--- config.mk ---
export PLATFORM = asap7
export DESIGN_NAME = booth_divider_seq_flat
export DESIGN_NICKNAME = d
export VERILOG_FILES = /design/src/rtl/booth_divider_seq_pkg.sv /design/src/rtl/booth_divider_seq_if.sv /design/src/rtl/booth_divider_seq_nr_step.sv /design/src/rtl/booth_divider_seq.sv /design/src/flat_wrapper.sv
export SDC_FILE = /design/constraint.sdc
export NUM_CORES = 1
export LEC_CHECK = 0
export BUFFER_PORTS_ARGS = -buffer_cell BUFx2_ASAP7_75t_R
export CORE_MARGIN = 1.2
export CORE_UTILIZATION = 45
export CORNER = BC
export DETAILED_ROUTE_END_ITERATION = 12
export PLACE_DENSITY = 0.71
export SLEW_MARGIN = 15
export SYNTH_ARGS = -nofsm -noshare
export SYNTH_HDL_FRONTEND = slang
export SYNTH_SLANG_ARGS = --single-unit
--- constraint.sdc ---
# times in ps, capacitances in fF
create_clock -name clock -period 1140 [get_ports clock]
set_input_delay 171 -clock clock [delete_from_list [all_inputs] [get_ports clock]]
set_output_delay 171 -clock clock [all_outputs]
set_load 0.5 [all_outputs]
--- src/rtl/booth_divider_seq_pkg.sv ---
// Shared types and constants for the sequential signed divider.
package div_pkg;
    localparam int DIV_WIDTH = 32;
    localparam int CNT_W     = $clog2(DIV_WIDTH);

    // Quotient reported when the divisor is zero.
    localparam logic [DIV_WIDTH-1:0] DIV_ZERO_QUOT = '1;

    typedef enum logic [1:0] {
        IDLE,
        ITER,
        FIX
    } div_state_e;

    // Two's-complement magnitude; |-2^(W-1)| comes out exact as an unsigned value.
    function automatic logic [DIV_WIDTH-1:0] abs_mag(input logic [DIV_WIDTH-1:0] x);
        return x[DIV_WIDTH-1] ? (~x + 1'b1) : x;
    endfunction
endpackage

--- src/rtl/booth_divider_seq_if.sv ---
// Control-unit to divider handshake: operands and start in, status and HI/LO results out.
interface booth_divider_seq_if
    import div_pkg::*;
#(
    parameter int WIDTH = DIV_WIDTH
);
    logic             start;
    logic [WIDTH-1:0] dividend;
    logic [WIDTH-1:0] divisor;
    logic             busy;
    logic             done;
    logic             div_zero;
    logic [WIDTH-1:0] resLo;
    logic [WIDTH-1:0] resHi;

    modport master (
        output start, dividend, divisor,
        input  busy, done, div_zero, resLo, resHi
    );

    modport slave (
        input  start, dividend, divisor,
        output busy, done, div_zero, resLo, resHi
    );
endinterface

--- src/rtl/booth_divider_seq_nr_step.sv ---
// One radix-2 non-restoring step on the partial remainder A and quotient Q.
// Latency: combinational.
// Backpressure: none; evaluated every cycle, used only while iterating.
module div_nr_step
    import div_pkg::*;
#(
    parameter int WIDTH = DIV_WIDTH
) (
    input  logic [WIDTH:0]   a_in,
    input  logic [WIDTH-1:0] q_in,
    input  logic [WIDTH-1:0] m_in,
    output logic [WIDTH:0]   a_out,
    output logic [WIDTH-1:0] q_out
);
    logic [WIDTH:0] a_sh;
    logic [WIDTH:0] m_ext;

    // A stays inside [-M, M), so the final sum fits WIDTH+1 bits even though
    // the shifted intermediate may wrap.
    always_comb begin
        a_sh  = {a_in[WIDTH-1:0], q_in[WIDTH-1]};
        m_ext = {1'b0, m_in};
        if (a_in[WIDTH]) begin
            a_out = a_sh + m_ext;
        end else begin
            a_out = a_sh - m_ext;
        end
        q_out = {q_in[WIDTH-2:0], ~a_out[WIDTH]};
    end
endmodule

--- src/rtl/booth_divider_seq.sv ---
// Sequential signed divider: quotient to resLo, remainder to resHi, one bit per clock.
// Latency: done 33 edges after the start edge (2 for a zero divisor with DIV_ZERO_FAST_EN).
// Backpressure: start is sampled only in IDLE; requests while busy are dropped.
module booth_divider_seq
    import div_pkg::*;
#(
    parameter int WIDTH = DIV_WIDTH
) (
    input  logic               clock,
    input  logic               clear,
    booth_divider_seq_if.slave bus
);
    localparam int CW = $clog2(WIDTH);

    div_state_e       state_q, state_d;
    logic [CW-1:0]    count_q, count_d;
    logic [WIDTH:0]   a_q, a_d;
    logic [WIDTH-1:0] q_q, q_d;
    logic [WIDTH-1:0] m_q, m_d;
    logic [WIDTH-1:0] dvd_q, dvd_d;
    logic             qneg_q, qneg_d;
    logic             rneg_q, rneg_d;
    logic             dz_q, dz_d;
    logic [WIDTH-1:0] res_lo_q, res_lo_d;
    logic [WIDTH-1:0] res_hi_q, res_hi_d;
    logic             done_q, done_d;
    logic             div_zero_q, div_zero_d;

    logic [WIDTH:0]   step_a;
    logic [WIDTH-1:0] step_q;
    logic [WIDTH-1:0] rem_mag;

    div_nr_step #(.WIDTH(WIDTH)) u_step (
        .a_in  (a_q),
        .q_in  (q_q),
        .m_in  (m_q),
        .a_out (step_a),
        .q_out (step_q)
    );

    always_comb begin
        state_d    = state_q;
        count_d    = count_q;
        a_d        = a_q;
        q_d        = q_q;
        m_d        = m_q;
        dvd_d      = dvd_q;
        qneg_d     = qneg_q;
        rneg_d     = rneg_q;
        dz_d       = dz_q;
        res_lo_d   = res_lo_q;
        res_hi_d   = res_hi_q;
        done_d     = 1'b0;
        div_zero_d = div_zero_q;
        rem_mag    = a_q[WIDTH] ? (a_q[WIDTH-1:0] + m_q) : a_q[WIDTH-1:0];

        case (state_q)
            IDLE: begin
                if (bus.start) begin
                    q_d     = abs_mag(bus.dividend);
                    m_d     = abs_mag(bus.divisor);
                    dvd_d   = bus.dividend;
                    qneg_d  = bus.dividend[WIDTH-1] ^ bus.divisor[WIDTH-1];
                    rneg_d  = bus.dividend[WIDTH-1];
                    dz_d    = (bus.divisor == '0);
                    a_d     = '0;
                    count_d = '0;
                    state_d = ITER;
`ifdef DIV_ZERO_FAST_EN
                    // Single pass through ITER on its last count: done lands two edges after start.
                    if (bus.divisor == '0) begin
                        count_d = CW'(WIDTH - 1);
                    end
`endif
                end
            end
            ITER: begin
                a_d     = step_a;
                q_d     = step_q;
                count_d = count_q + 1'b1;
                if (count_q == CW'(WIDTH - 1)) begin
                    state_d = FIX;
                end
            end
            FIX: begin
                if (dz_q) begin
                    res_lo_d = DIV_ZERO_QUOT;
                    res_hi_d = dvd_q;
                end else begin
                    res_lo_d = qneg_q ? (~q_q + 1'b1) : q_q;
                    res_hi_d = rneg_q ? (~rem_mag + 1'b1) : rem_mag;
                end
                div_zero_d = dz_q;
                done_d     = 1'b1;
                state_d    = IDLE;
            end
            default: begin
                state_d = IDLE;
            end
        endcase
    end

    always_ff @(posedge clock) begin
        if (clear) begin
            state_q    <= IDLE;
            count_q    <= '0;
            a_q        <= '0;
            q_q        <= '0;
            m_q        <= '0;
            dvd_q      <= '0;
            qneg_q     <= 1'b0;
            rneg_q     <= 1'b0;
            dz_q       <= 1'b0;
            res_lo_q   <= '0;
            res_hi_q   <= '0;
            done_q     <= 1'b0;
            div_zero_q <= 1'b0;
        end else begin
            state_q    <= state_d;
            count_q    <= count_d;
            a_q        <= a_d;
            q_q        <= q_d;
            m_q        <= m_d;
            dvd_q      <= dvd_d;
            qneg_q     <= qneg_d;
            rneg_q     <= rneg_d;
            dz_q       <= dz_d;
            res_lo_q   <= res_lo_d;
            res_hi_q   <= res_hi_d;
            done_q     <= done_d;
            div_zero_q <= div_zero_d;
        end
    end

    assign bus.busy     = (state_q != IDLE);
    assign bus.done     = done_q;
    assign bus.div_zero = div_zero_q;
    assign bus.resLo    = res_lo_q;
    assign bus.resHi    = res_hi_q;
endmodule

--- src/flat_wrapper.sv ---
// flat-port wrapper written by rule: the top's interface ports become plain ports
module booth_divider_seq_flat import div_pkg::*;
#(
    parameter int WIDTH = DIV_WIDTH
)
  (clock, clear, bus_start, bus_dividend, bus_divisor, bus_busy, bus_done, bus_div_zero, bus_resLo, bus_resHi);
  booth_divider_seq_if #(.WIDTH(WIDTH)) bus_i ();
  input  logic clock;
  input  logic clear;
  input wire logic [$bits(bus_i.start)-1:0] bus_start;
  input wire logic [$bits(bus_i.dividend)-1:0] bus_dividend;
  input wire logic [$bits(bus_i.divisor)-1:0] bus_divisor;
  output wire logic [$bits(bus_i.busy)-1:0] bus_busy;
  output wire logic [$bits(bus_i.done)-1:0] bus_done;
  output wire logic [$bits(bus_i.div_zero)-1:0] bus_div_zero;
  output wire logic [$bits(bus_i.resLo)-1:0] bus_resLo;
  output wire logic [$bits(bus_i.resHi)-1:0] bus_resHi;
  assign bus_i.start = bus_start;
  assign bus_i.dividend = bus_dividend;
  assign bus_i.divisor = bus_divisor;
  assign bus_busy = bus_i.busy;
  assign bus_done = bus_i.done;
  assign bus_div_zero = bus_i.div_zero;
  assign bus_resLo = bus_i.resLo;
  assign bus_resHi = bus_i.resHi;
  booth_divider_seq #(.WIDTH(WIDTH)) u_core (.clock(clock), .clear(clear), .bus(bus_i));
endmodule
==> results of run 1 <==
-- per-layer routing --
| layer | vias to the layer above | global-route usage | wire length, µm |
|---|---|---|---|
| M5 | 2 | 0.0197 | 193 |
| M1 | 8861 | - | - |
| M4 | 161 | 0.0213 | 889 |
| M2 | 13100 | 0.262 | 2770 |
| M3 | 1685 | 0.219 | 3590 |
| M6 | 0 | 0 | 0 |
| M7 | - | 0 | 0 |
-- synthesized netlist by cell type (2+ instances only) --
cell type,instances,area share
BUFx2,208,0.050
DFFHQNx1,204,0.20
INVx1,197,0.029
NAND2x1,181,0.053
XNOR2x2,174,0.093
AND2x2,159,0.046
AO21x1,145,0.042
OA211x2,122,0.047
OA21x2,109,0.037
OR3x1,98,0.029
OR2x2,91,0.026
AND3x1,88,0.026
AND4x1,72,0.024
NOR2x1,70,0.020
XOR2x2,67,0.036
AO221x1,50,0.024
AOI21x1,50,0.019
OR4x1,49,0.017
OAI21x1,41,0.016
AO32x1,34,0.013
MAJx2,32,0.014
OAI22x1,31,0.015
AND5x1,29,0.011
OR5x1,28,0.011
AOI211x1,25,0.015
OA22x2,23,0.011
AO31x2,22,0.017
NOR3x1,20,0.011
NAND3x1,15,0.0080
AOI22x1,14,0.0068
OA31x2,10,0.0073
AOI221x1,9,0.0061
AO211x2,6,0.0047
OR3x4,6,0.0026
OA33x2,5,0.0024
BUFx4f,3,0.0012
OA221x2,3,0.0023
OR3x2,3,0.0010
AO22x1,2,0.00087
AO33x2,2,0.00097
FAx1,2,0.0014
OA222x2,2,0.0012
OR4x2,2,0.00078
XNOR2x1,2,0.0012
-- cells by family (layout without fill, tap and decap cells) --
logic type               count (synthesis)  after routing  share of synthesized area
AND/OR/NAND/NOR                        911            911                      0.286
AO/OA/AOI/OAI                          705            705                      0.290
buffers and inverters                  409            363                     0.0806
XOR/XNOR                               243            243                      0.130
flip-flops                             204            204                      0.198
adder cells (fa/ha/maj)                 34             34                     0.0153
-- flip-flops by register name, summed over array words and instances, names as in the netlist --
name and count:
u_core.a_q 33, u_core.bus.resHi 32, u_core.bus.resLo 32, u_core.dvd_q 32, u_core.m_q 32, u_core.q_q 32, u_core.count_q 5, u_core.state_q 2
u_core.bus.div_zero 1, u_core.bus.done 1, u_core.dz_q 1, u_core.qneg_q 1
-- area by class of cell --
class                           count  area (µm²)  area share
Multi-Input combinational cell   1893         217       0.703
Sequential cell                   204        59.5       0.193
Clock inverter                      3       0.598     0.00194
Clock buffer                       19        5.10      0.0166
Inverter                          197        8.65      0.0280
Timing Repair Buffer              144        10.7      0.0346
Tap cell                          238        6.94      0.0225
-- report_power, final --
group	internal, mW	switching (mW)
sequential	0.309	0.0817
clock	0.128	0.106
combinational	0.518	0.481
total	0.955	0.669
-- worst paths after layout --
kind / from / to / depth (start not counted) / slack [ps]
setup / recovery: u_core.a_q[32]$_SDFFE_PP0P_ / u_core.a_q[27]$_SDFFE_PP0P_ / 12 / 620
hold / removal: u_core.bus.resLo[0]$_SDFFE_PP0P_ / u_core.bus.resLo[0]$_SDFFE_PP0P_ / 1 / 42
setup reg to reg: u_core.a_q[32]$_SDFFE_PP0P_ / u_core.a_q[27]$_SDFFE_PP0P_ / 12 / 620
hold reg to reg: u_core.bus.resLo[0]$_SDFFE_PP0P_ / u_core.bus.resLo[0]$_SDFFE_PP0P_ / 1 / 42
-- critical path: stages, from the launching register on --
cell      delay [ps]
DFFHQNx2          82
INVx2             86
BUFx3             61
AO31x2            35
XNOR2x2           27
XNOR2x2           27
OR5x1             32
AO21x1            25
NAND2x1           17
AO21x1            22
AOI211x1          28
XNOR2x2           28
AO32x1            17
-- through the flow --
| step | utilization | hold WS, ps |
|---|---|---|
| 5_1_grt | 0.467 | 43.4 |
| 3_5_place_dp | 0.458 | 41.0 |
| 3_3_place_gp | 0.458 | 40.8 |
| 4_1_cts | 0.467 | 41.6 |
| 6_report | 0.467 | 41.9 |
| 2_1_floorplan | - | 39.0 |
==> results.cfg, run 1 <==
[status]
status = complete, no violations

[floorplan]
rows = 95
die_h_um = 28.2
start_util = 0.455
coreArea_um2 = 661
chipWidth_um = 28.2
dieArea_um2 = 797
ios = 134

[min_path]
holdCritPathClass = flip-flop to flip-flop

[cells_and_area]
diodes = 0
nets = 2522
final_cell_mix = DFFHQNx1 (203), INVx1 (195), NAND2x1 (180)
stdcell_area_um2 = 308
final_common_cell = DFFHQNx1
stdcell_count = 2698
n_fill_cell = 3319
syn_to_final_growth_pct = 2.60
drive_gt1_frac = 0.410

[cts]
path_clk_slew_ps = 16
clk_latency_ps = 67
cts_resized = 0
cts_setup_buffers = 0
holdBufCountCts = 0
cts_tree = built
clockRootBuffer = BUFx8
cts_buffers = 13
htreeDepth = 1
cts_buffer_depth = 3
clkSinkCount = 204

[drt]
vias_per_cell = 8.81
drt-total-wl_mm = 7.45
drc = 0
vias = 23800
ant_nets = 0
firstDrtPassIters = 4
drtIter0Drc = 639
wl_per_cell_um = 2.76

[global_route]
track_usage = 0.108
grt_start_max_net_pins = 70
grt_pass1_vias = 20900
grt_overflow_total = 0
grt_pass1_wl_mm = 11.3

[yosys]
syn_area_per_cell_um2 = 0.120
synth_cell_types = 45
yosys_warnings = 1
synthesis.nets = 2575
postSynthCellCount = 2506
synth_area_um2 = 300
seq_area_frac_synth = 0.198
synth-async-reset-ratio = 0
ys_ff_latch = 204
synth_ff_type = DFFHQNx1

[critical_path]
required_ps = 1193
crit_path_end_kind = flip-flop
path_class = flip-flop to flip-flop
cp-start-kind = flip-flop
crit_fanout = 56
crit_arrival_ps = 573

[placement]
dp_slack_ps = 563
post-place-cells = 2676
place_area_um2 = 303
io_buffers = 133
place_congestion = 0.620
hpwl_mm = 5.53

[sta]
finClkSkew_ps = 7.01
fmax_mhz = 1920
final-setup-viol-count = 0
tightest_slew_ps = 238
tns_ps = 0
finalHoldViolCount = 0
finalMaxSlewViolations = 0
period_needed_ps = 520
layout_worst_path_cycle_share = 0.456
rsz0062_at_grt = false
layout_setup_ws_ps = 620
slew-limit-headroom = 0.257

[power]
power_leakage_nw = 214
vdd_drop_max_mv = 2.11
power.total_mw = 1.62
powerDensity_nw_per_um2 = 5270

[job]
max_cap_violations = 0
Note: power is estimated with default switching activity, not from simulation.
==> run 2, diff against run 1 <==
--- a/config.mk
+++ b/config.mk
@@ -10,7 +10,7 @@
 export CORE_UTILIZATION = 45
 export CORNER = BC
 export DETAILED_ROUTE_END_ITERATION = 12
-export PLACE_DENSITY = 0.71
+export PLACE_DENSITY = 0.73
 export SLEW_MARGIN = 15
 export SYNTH_ARGS = -nofsm -noshare
 export SYNTH_HDL_FRONTEND = slang
==> constraint.sdc (replaced) <==
# times in ps, capacitances in fF
create_clock -name clock -period 420 [get_ports clock]
set_input_delay 63 -clock clock [delete_from_list [all_inputs] [get_ports clock]]
set_output_delay 63 -clock clock [all_outputs]
set_load 0.5 [all_outputs]
==> run 2 against run 1 <==
Against the previous run:
- worst setup slack worse by 610 ps
- combinational power grew to 2.9 times the previous value
- largest power group unchanged
- maximum frequency grew 27%
- die area stayed put
- register-to-register slack lost 610 ps
==> results.cfg, run 2 (synthesized netlist as in run 1, its figures left out) <==
[power]
powerDensity_nw_per_um2 = 14000
vdd_drop_max_mv = 5.20
power.total_mw = 4.46
power_leakage_nw = 226

[sta]
rsz0062_at_grt = false
slew-limit-headroom = 0.389
finalHoldViolCount = 0
tightest_slew_ps = 195
layout_worst_path_cycle_share = 0.978
hold_slack_ps = 20.5
finalMaxSlewViolations = 0
final-setup-viol-count = 0
finClkSkew_ps = 7.15
period_needed_ps = 411
fmax_mhz = 2430

[placement]
place_congestion = 0.610
io_buffers = 133
hpwl_mm = 5.84

[job]
max_cap_violations = 0

[cts]
clkSinkCount = 204
cts_tree = built
cts_resized = 0
clockRootBuffer = BUFx8
holdBufCountCts = 0
clk_latency_ps = 66
cts_setup_buffers = 0
cts_buffers = 13
htreeDepth = 1
path_clk_slew_ps = 14
cts_buffer_depth = 3

[cells_and_area]
largest_register = u_core.a_q
final_common_cell = DFFHQNx1
nets = 2629
final_cell_mix = DFFHQNx1 (203), INVx1 (195), NAND2x1 (180)
diodes = 0
syn_to_final_growth_pct = 5.87
drive_gt1_frac = 0.434
largest_reg_flops = 33

[critical_path]
required_ps = 475
cp-startpoint = u_core.m_q[0]$_SDFFE_PP0P_
crit_arrival_ps = 466
slowest_delay_ps = 57
reg2reg_from = u_core.m_q[0]$_SDFFE_PP0P_
crit_fanout = 8
path_class = flip-flop to flip-flop
critPathSlowestCell = DFFHQNx1
crit_path_frequent_cell = AND4x1
path_cells = NOR2x1, FAx1, MAJx2, OAI21x1, AOI211x1, OA211x2, XNOR2x2, AND4x1, AO21x1, AND5x1, AND4x1, AND3x1, OR3x1
cp-start-kind = flip-flop
crit_path_end_kind = flip-flop

[global_route]
track_usage = 0.109
grt_pass1_vias = 21400
grt_start_max_net_pins = 85
grt_overflow_total = 0
grt_pass1_wl_mm = 11.5

[drt]
drt-total-wl_mm = 7.56
firstDrtPassIters = 4
drtIter0Drc = 768
vias = 24200
ant_nets = 0
vias_per_cell = 8.62
wl_per_cell_um = 2.69
drc = 0

[floorplan]
rows = 95
die_h_um = 28.2
start_util = 0.455
dieArea_um2 = 797
chipWidth_um = 28.2
ios = 134
coreArea_um2 = 661

[status]
status = complete, no violations

[min_path]
holdCritPathClass = primary input to flip-flop
min_from = bus_divisor[30]
## run 2: cell count changes in the layout (fill, tap and decap cells not counted), sizes merged
cell / delta
INV: -1
BUF: +108
## run 2: critical path: cells and delay by family, from the launching register on
| kind | cells | cell delay [ps] |
|---|---|---|
| xor gates and xnor gates | 1 | 24 |
| and+or+nand+nor | 6 | 143 |
| AOI/OAI and AO/OA | 4 | 121 |
| DFF | 1 | 57 |
| adders and majority gates | 2 | 50 |
## run 2: worst paths after layout
kind	cells past startpoint	to	slack (ps)
worst min register to register	1	u_core.bus.resHi[22]$_SDFFE_PP0P_	41
worst max-delay path	13	u_core.bus.resHi[31]$_SDFFE_PP0P_	9
worst max register to register	13	u_core.bus.resHi[31]$_SDFFE_PP0P_	9
worst min-delay path	3	u_core.m_q[31]$_SDFFE_PP0P_	20
## run 2: per-layer routing
layer	share of wire	vias to the layer above	global-route usage	wire, µm
M1	-	9073	-	-
M2	0.36	13300	0.262	2740
M3	0.49	1666	0.228	3730
M4	0.12	138	0.0196	912
M5	0.023	2	0.0185	175
M6	0.00026	0	0	2
M7	0	-	0	0
## run 2: per-stage QoR
stage               setup WS (ps)  cells  TNS (ps)  utilization  instance area, µm²
finish                       9.23   2805         0        0.481                 318
global route                0.572   2805         0        0.481                 318
CTS                          13.6   2805         0        0.481                 318
detailed placement          -28.9   2783     -96.9        0.473                 313
global placement            -24.9   2783     -83.4        0.473                 313
floorplan                   0.706   2506         0            -                 301
## run 2: power by group
| group | internal (mW) | total, mW | switching (mW) |
|---|---|---|---|
| Sequential | 0.839 | 0.973 | 0.133 |
| Clock | 0.336 | 0.622 | 0.286 |
| Combinational | 1.45 | 2.86 | 1.41 |
| Total | 2.62 | 4.46 | 1.83 |
## run 2: cell type report
type,count,area [µm²]
Clock buffer,20,5.02
Clock inverter,2,0.467
Fill cell,3291,343
Inverter,197,8.65
Multi-Input combinational cell,1893,217
Sequential cell,204,59.5
Tap cell,238,6.94
Timing Repair Buffer,251,20.7
==> run 3, diff against run 2 <==
--- a/config.mk
+++ b/config.mk
@@ -6,6 +6,7 @@
 export NUM_CORES = 1
 export LEC_CHECK = 0
 export BUFFER_PORTS_ARGS = -buffer_cell BUFx2_ASAP7_75t_R
+export CORE_ASPECT_RATIO = 0.7
 export CORE_MARGIN = 1.2
 export CORE_UTILIZATION = 45
 export CORNER = BC
==> run 3 against run 2 <==
Against the previous run:
- clock skew rose by 0.76 ps
- die area rose by 0.25%
- cell area fell by 0.48%
- highest routed layer unchanged
- global-route usage rose by 0.47 points
- first-iteration DRC count fell by 17%
==> results.cfg, run 3 (synthesized netlist as in run 1, its figures left out) <==
[cells_and_area]
stdcell_area_um2 = 317
diodes = 0
syn_to_final_growth_pct = 5.36
largest_reg_flops = 33
largest_register = u_core.a_q
drive_gt1_frac = 0.435
final_common_cell = DFFHQNx1
final_cell_mix = DFFHQNx1 (203), INVx1 (195), NAND2x1 (180)
nets = 2631

[placement]
dp_slack_ps = 6.98
hpwl_mm = 6.26
place_area_um2 = 312
place_congestion = 0.644
io_buffers = 133

[min_path]
min_from = bus_divisor[30]
holdPathStages = 3
holdCritPathClass = primary input to flip-flop
whs_endpoint = u_core.m_q[31]$_SDFFE_PP0P_

[drt]
vias = 25100
ant_nets = 0
wl_per_cell_um = 2.90
drt-total-wl_mm = 8.02
firstDrtPassIters = 4
vias_per_cell = 9.06
drc = 0
drtIter0Drc = 634

[critical_path]
reg2reg_from = u_core.m_q[0]$_SDFFE_PP0P_
crit_path_end_kind = flip-flop
r2r_slack_ps = 11
crit_path_frequent_cell = AND4x1
crit_arrival_ps = 464
slowest_delay_ps = 55
r2r-end = u_core.a_q[28]$_SDFFE_PP0P_
cp-startpoint = u_core.m_q[0]$_SDFFE_PP0P_
cp-start-kind = flip-flop
path_class = flip-flop to flip-flop
rr_worst_depth = 12
path_cells = BUFx3, AND3x1, AND4x1, OR4x1, AND4x1, AND4x1, AND3x1, AO221x1, OA21x2, OA211x2, OA21x2, OA31x2
critPathSlowestCell = DFFHQNx1
crit_fanout = 9
required_ps = 475

[power]
power.total_mw = 4.48
vdd_drop_max_mv = 5.87
power_leakage_nw = 226
powerDensity_nw_per_um2 = 14100

[floorplan]
chipWidth_um = 33.3
ios = 134
coreArea_um2 = 658
start_util = 0.457
die_h_um = 24.0
dieArea_um2 = 799
rows = 79

[global_route]
grt_pass1_wl_mm = 11.9
grt_start_max_net_pins = 76
track_usage = 0.114
grt_pass1_vias = 21700
grt_overflow_total = 0

[cts]
clk_latency_ps = 68
holdBufCountCts = 0
clockRootBuffer = BUFx8
clkSinkCount = 204
path_clk_slew_ps = 15
htreeDepth = 1
cts_tree = built
cts_buffers = 13
cts_buffer_depth = 3

[job]
max_cap_violations = 0

[sta]
final-setup-viol-count = 0
fmax_mhz = 2440
hold_slack_ps = 17.7
finalHoldViolCount = 0
layout_worst_path_cycle_share = 0.974
finalMaxSlewViolations = 0
slew-limit-headroom = 0.384
layout_setup_ws_ps = 10.9
tns_ps = 0
period_needed_ps = 409
rsz0062_at_grt = false
finClkSkew_ps = 7.90
tightest_slew_ps = 197

[status]
status = complete, no violations
run 3: layout make-up:
class | instances | area [µm²]
Clock buffer | 17 | 4.43
Inverter | 197 | 8.65
Multi-Input combinational cell | 1893 | 217
Tap cell | 198 | 5.77
Clock inverter | 4 | 0.510
Fill cell | 3204 | 341
Timing Repair Buffer | 253 | 20.9
Sequential cell | 204 | 59.5
run 3: worst max-delay path: cells and delay by family (launching register included):
kind            cells  cell delay, ps
compound gates      5             114
buf+inv             1              22
simple gates        6             198
flops               1              55
run 3: through the flow:
step,std cells,util
global placement,2744,0.474
floorplan,2506,-
detailed placement,2744,0.474
global route,2766,0.481
CTS,2765,0.481
finish,2766,0.481
run 3: metal layers:
layer / track usage / up-vias / routed length (µm)
M3: 0.204 / 2088 / 3460
M5: 0.0183 / 6 / 204
M1: - / 9077 / -
M4: 0.0438 / 216 / 1260
M6: 0 / 0 / 7
M7: 0 / - / 0
M2: 0.292 / 13700 / 3080
run 3: how the worst max path moves through the flow:
| stage | end | slack [ps] | cells past startpoint |
|---|---|---|---|
| 2_1_floorplan | u_core.q_q[0]$_SDFFE_PP0P_ | 0.7 | 19 |
| 3_3_place_gp | u_core.m_q[30]$_SDFFE_PP0P_ | 8 | 12 |
| 3_5_place_dp | u_core.m_q[30]$_SDFFE_PP0P_ | 7 | 12 |
| 5_1_grt | u_core.a_q[27]$_SDFFE_PP0P_ | 2 | 13 |
| 4_1_cts | u_core.bus.resHi[31]$_SDFFE_PP0P_ | 11 | 13 |
| 6_report | u_core.a_q[28]$_SDFFE_PP0P_ | 11 | 12 |
run 3: what timing repair did:
item	4_1_cts	5_1_grt
setup buffers	0	1
gates resized for setup	0	0
setup endpoints to repair	0	2
run 3: report_power, final:
group          switching [mW]  internal (mW)  total (mW)  leakage [nW]
Combinational            1.45           1.46        2.90           188
Sequential              0.137          0.839       0.975          33.3
Clock                   0.296          0.303       0.600          4.79
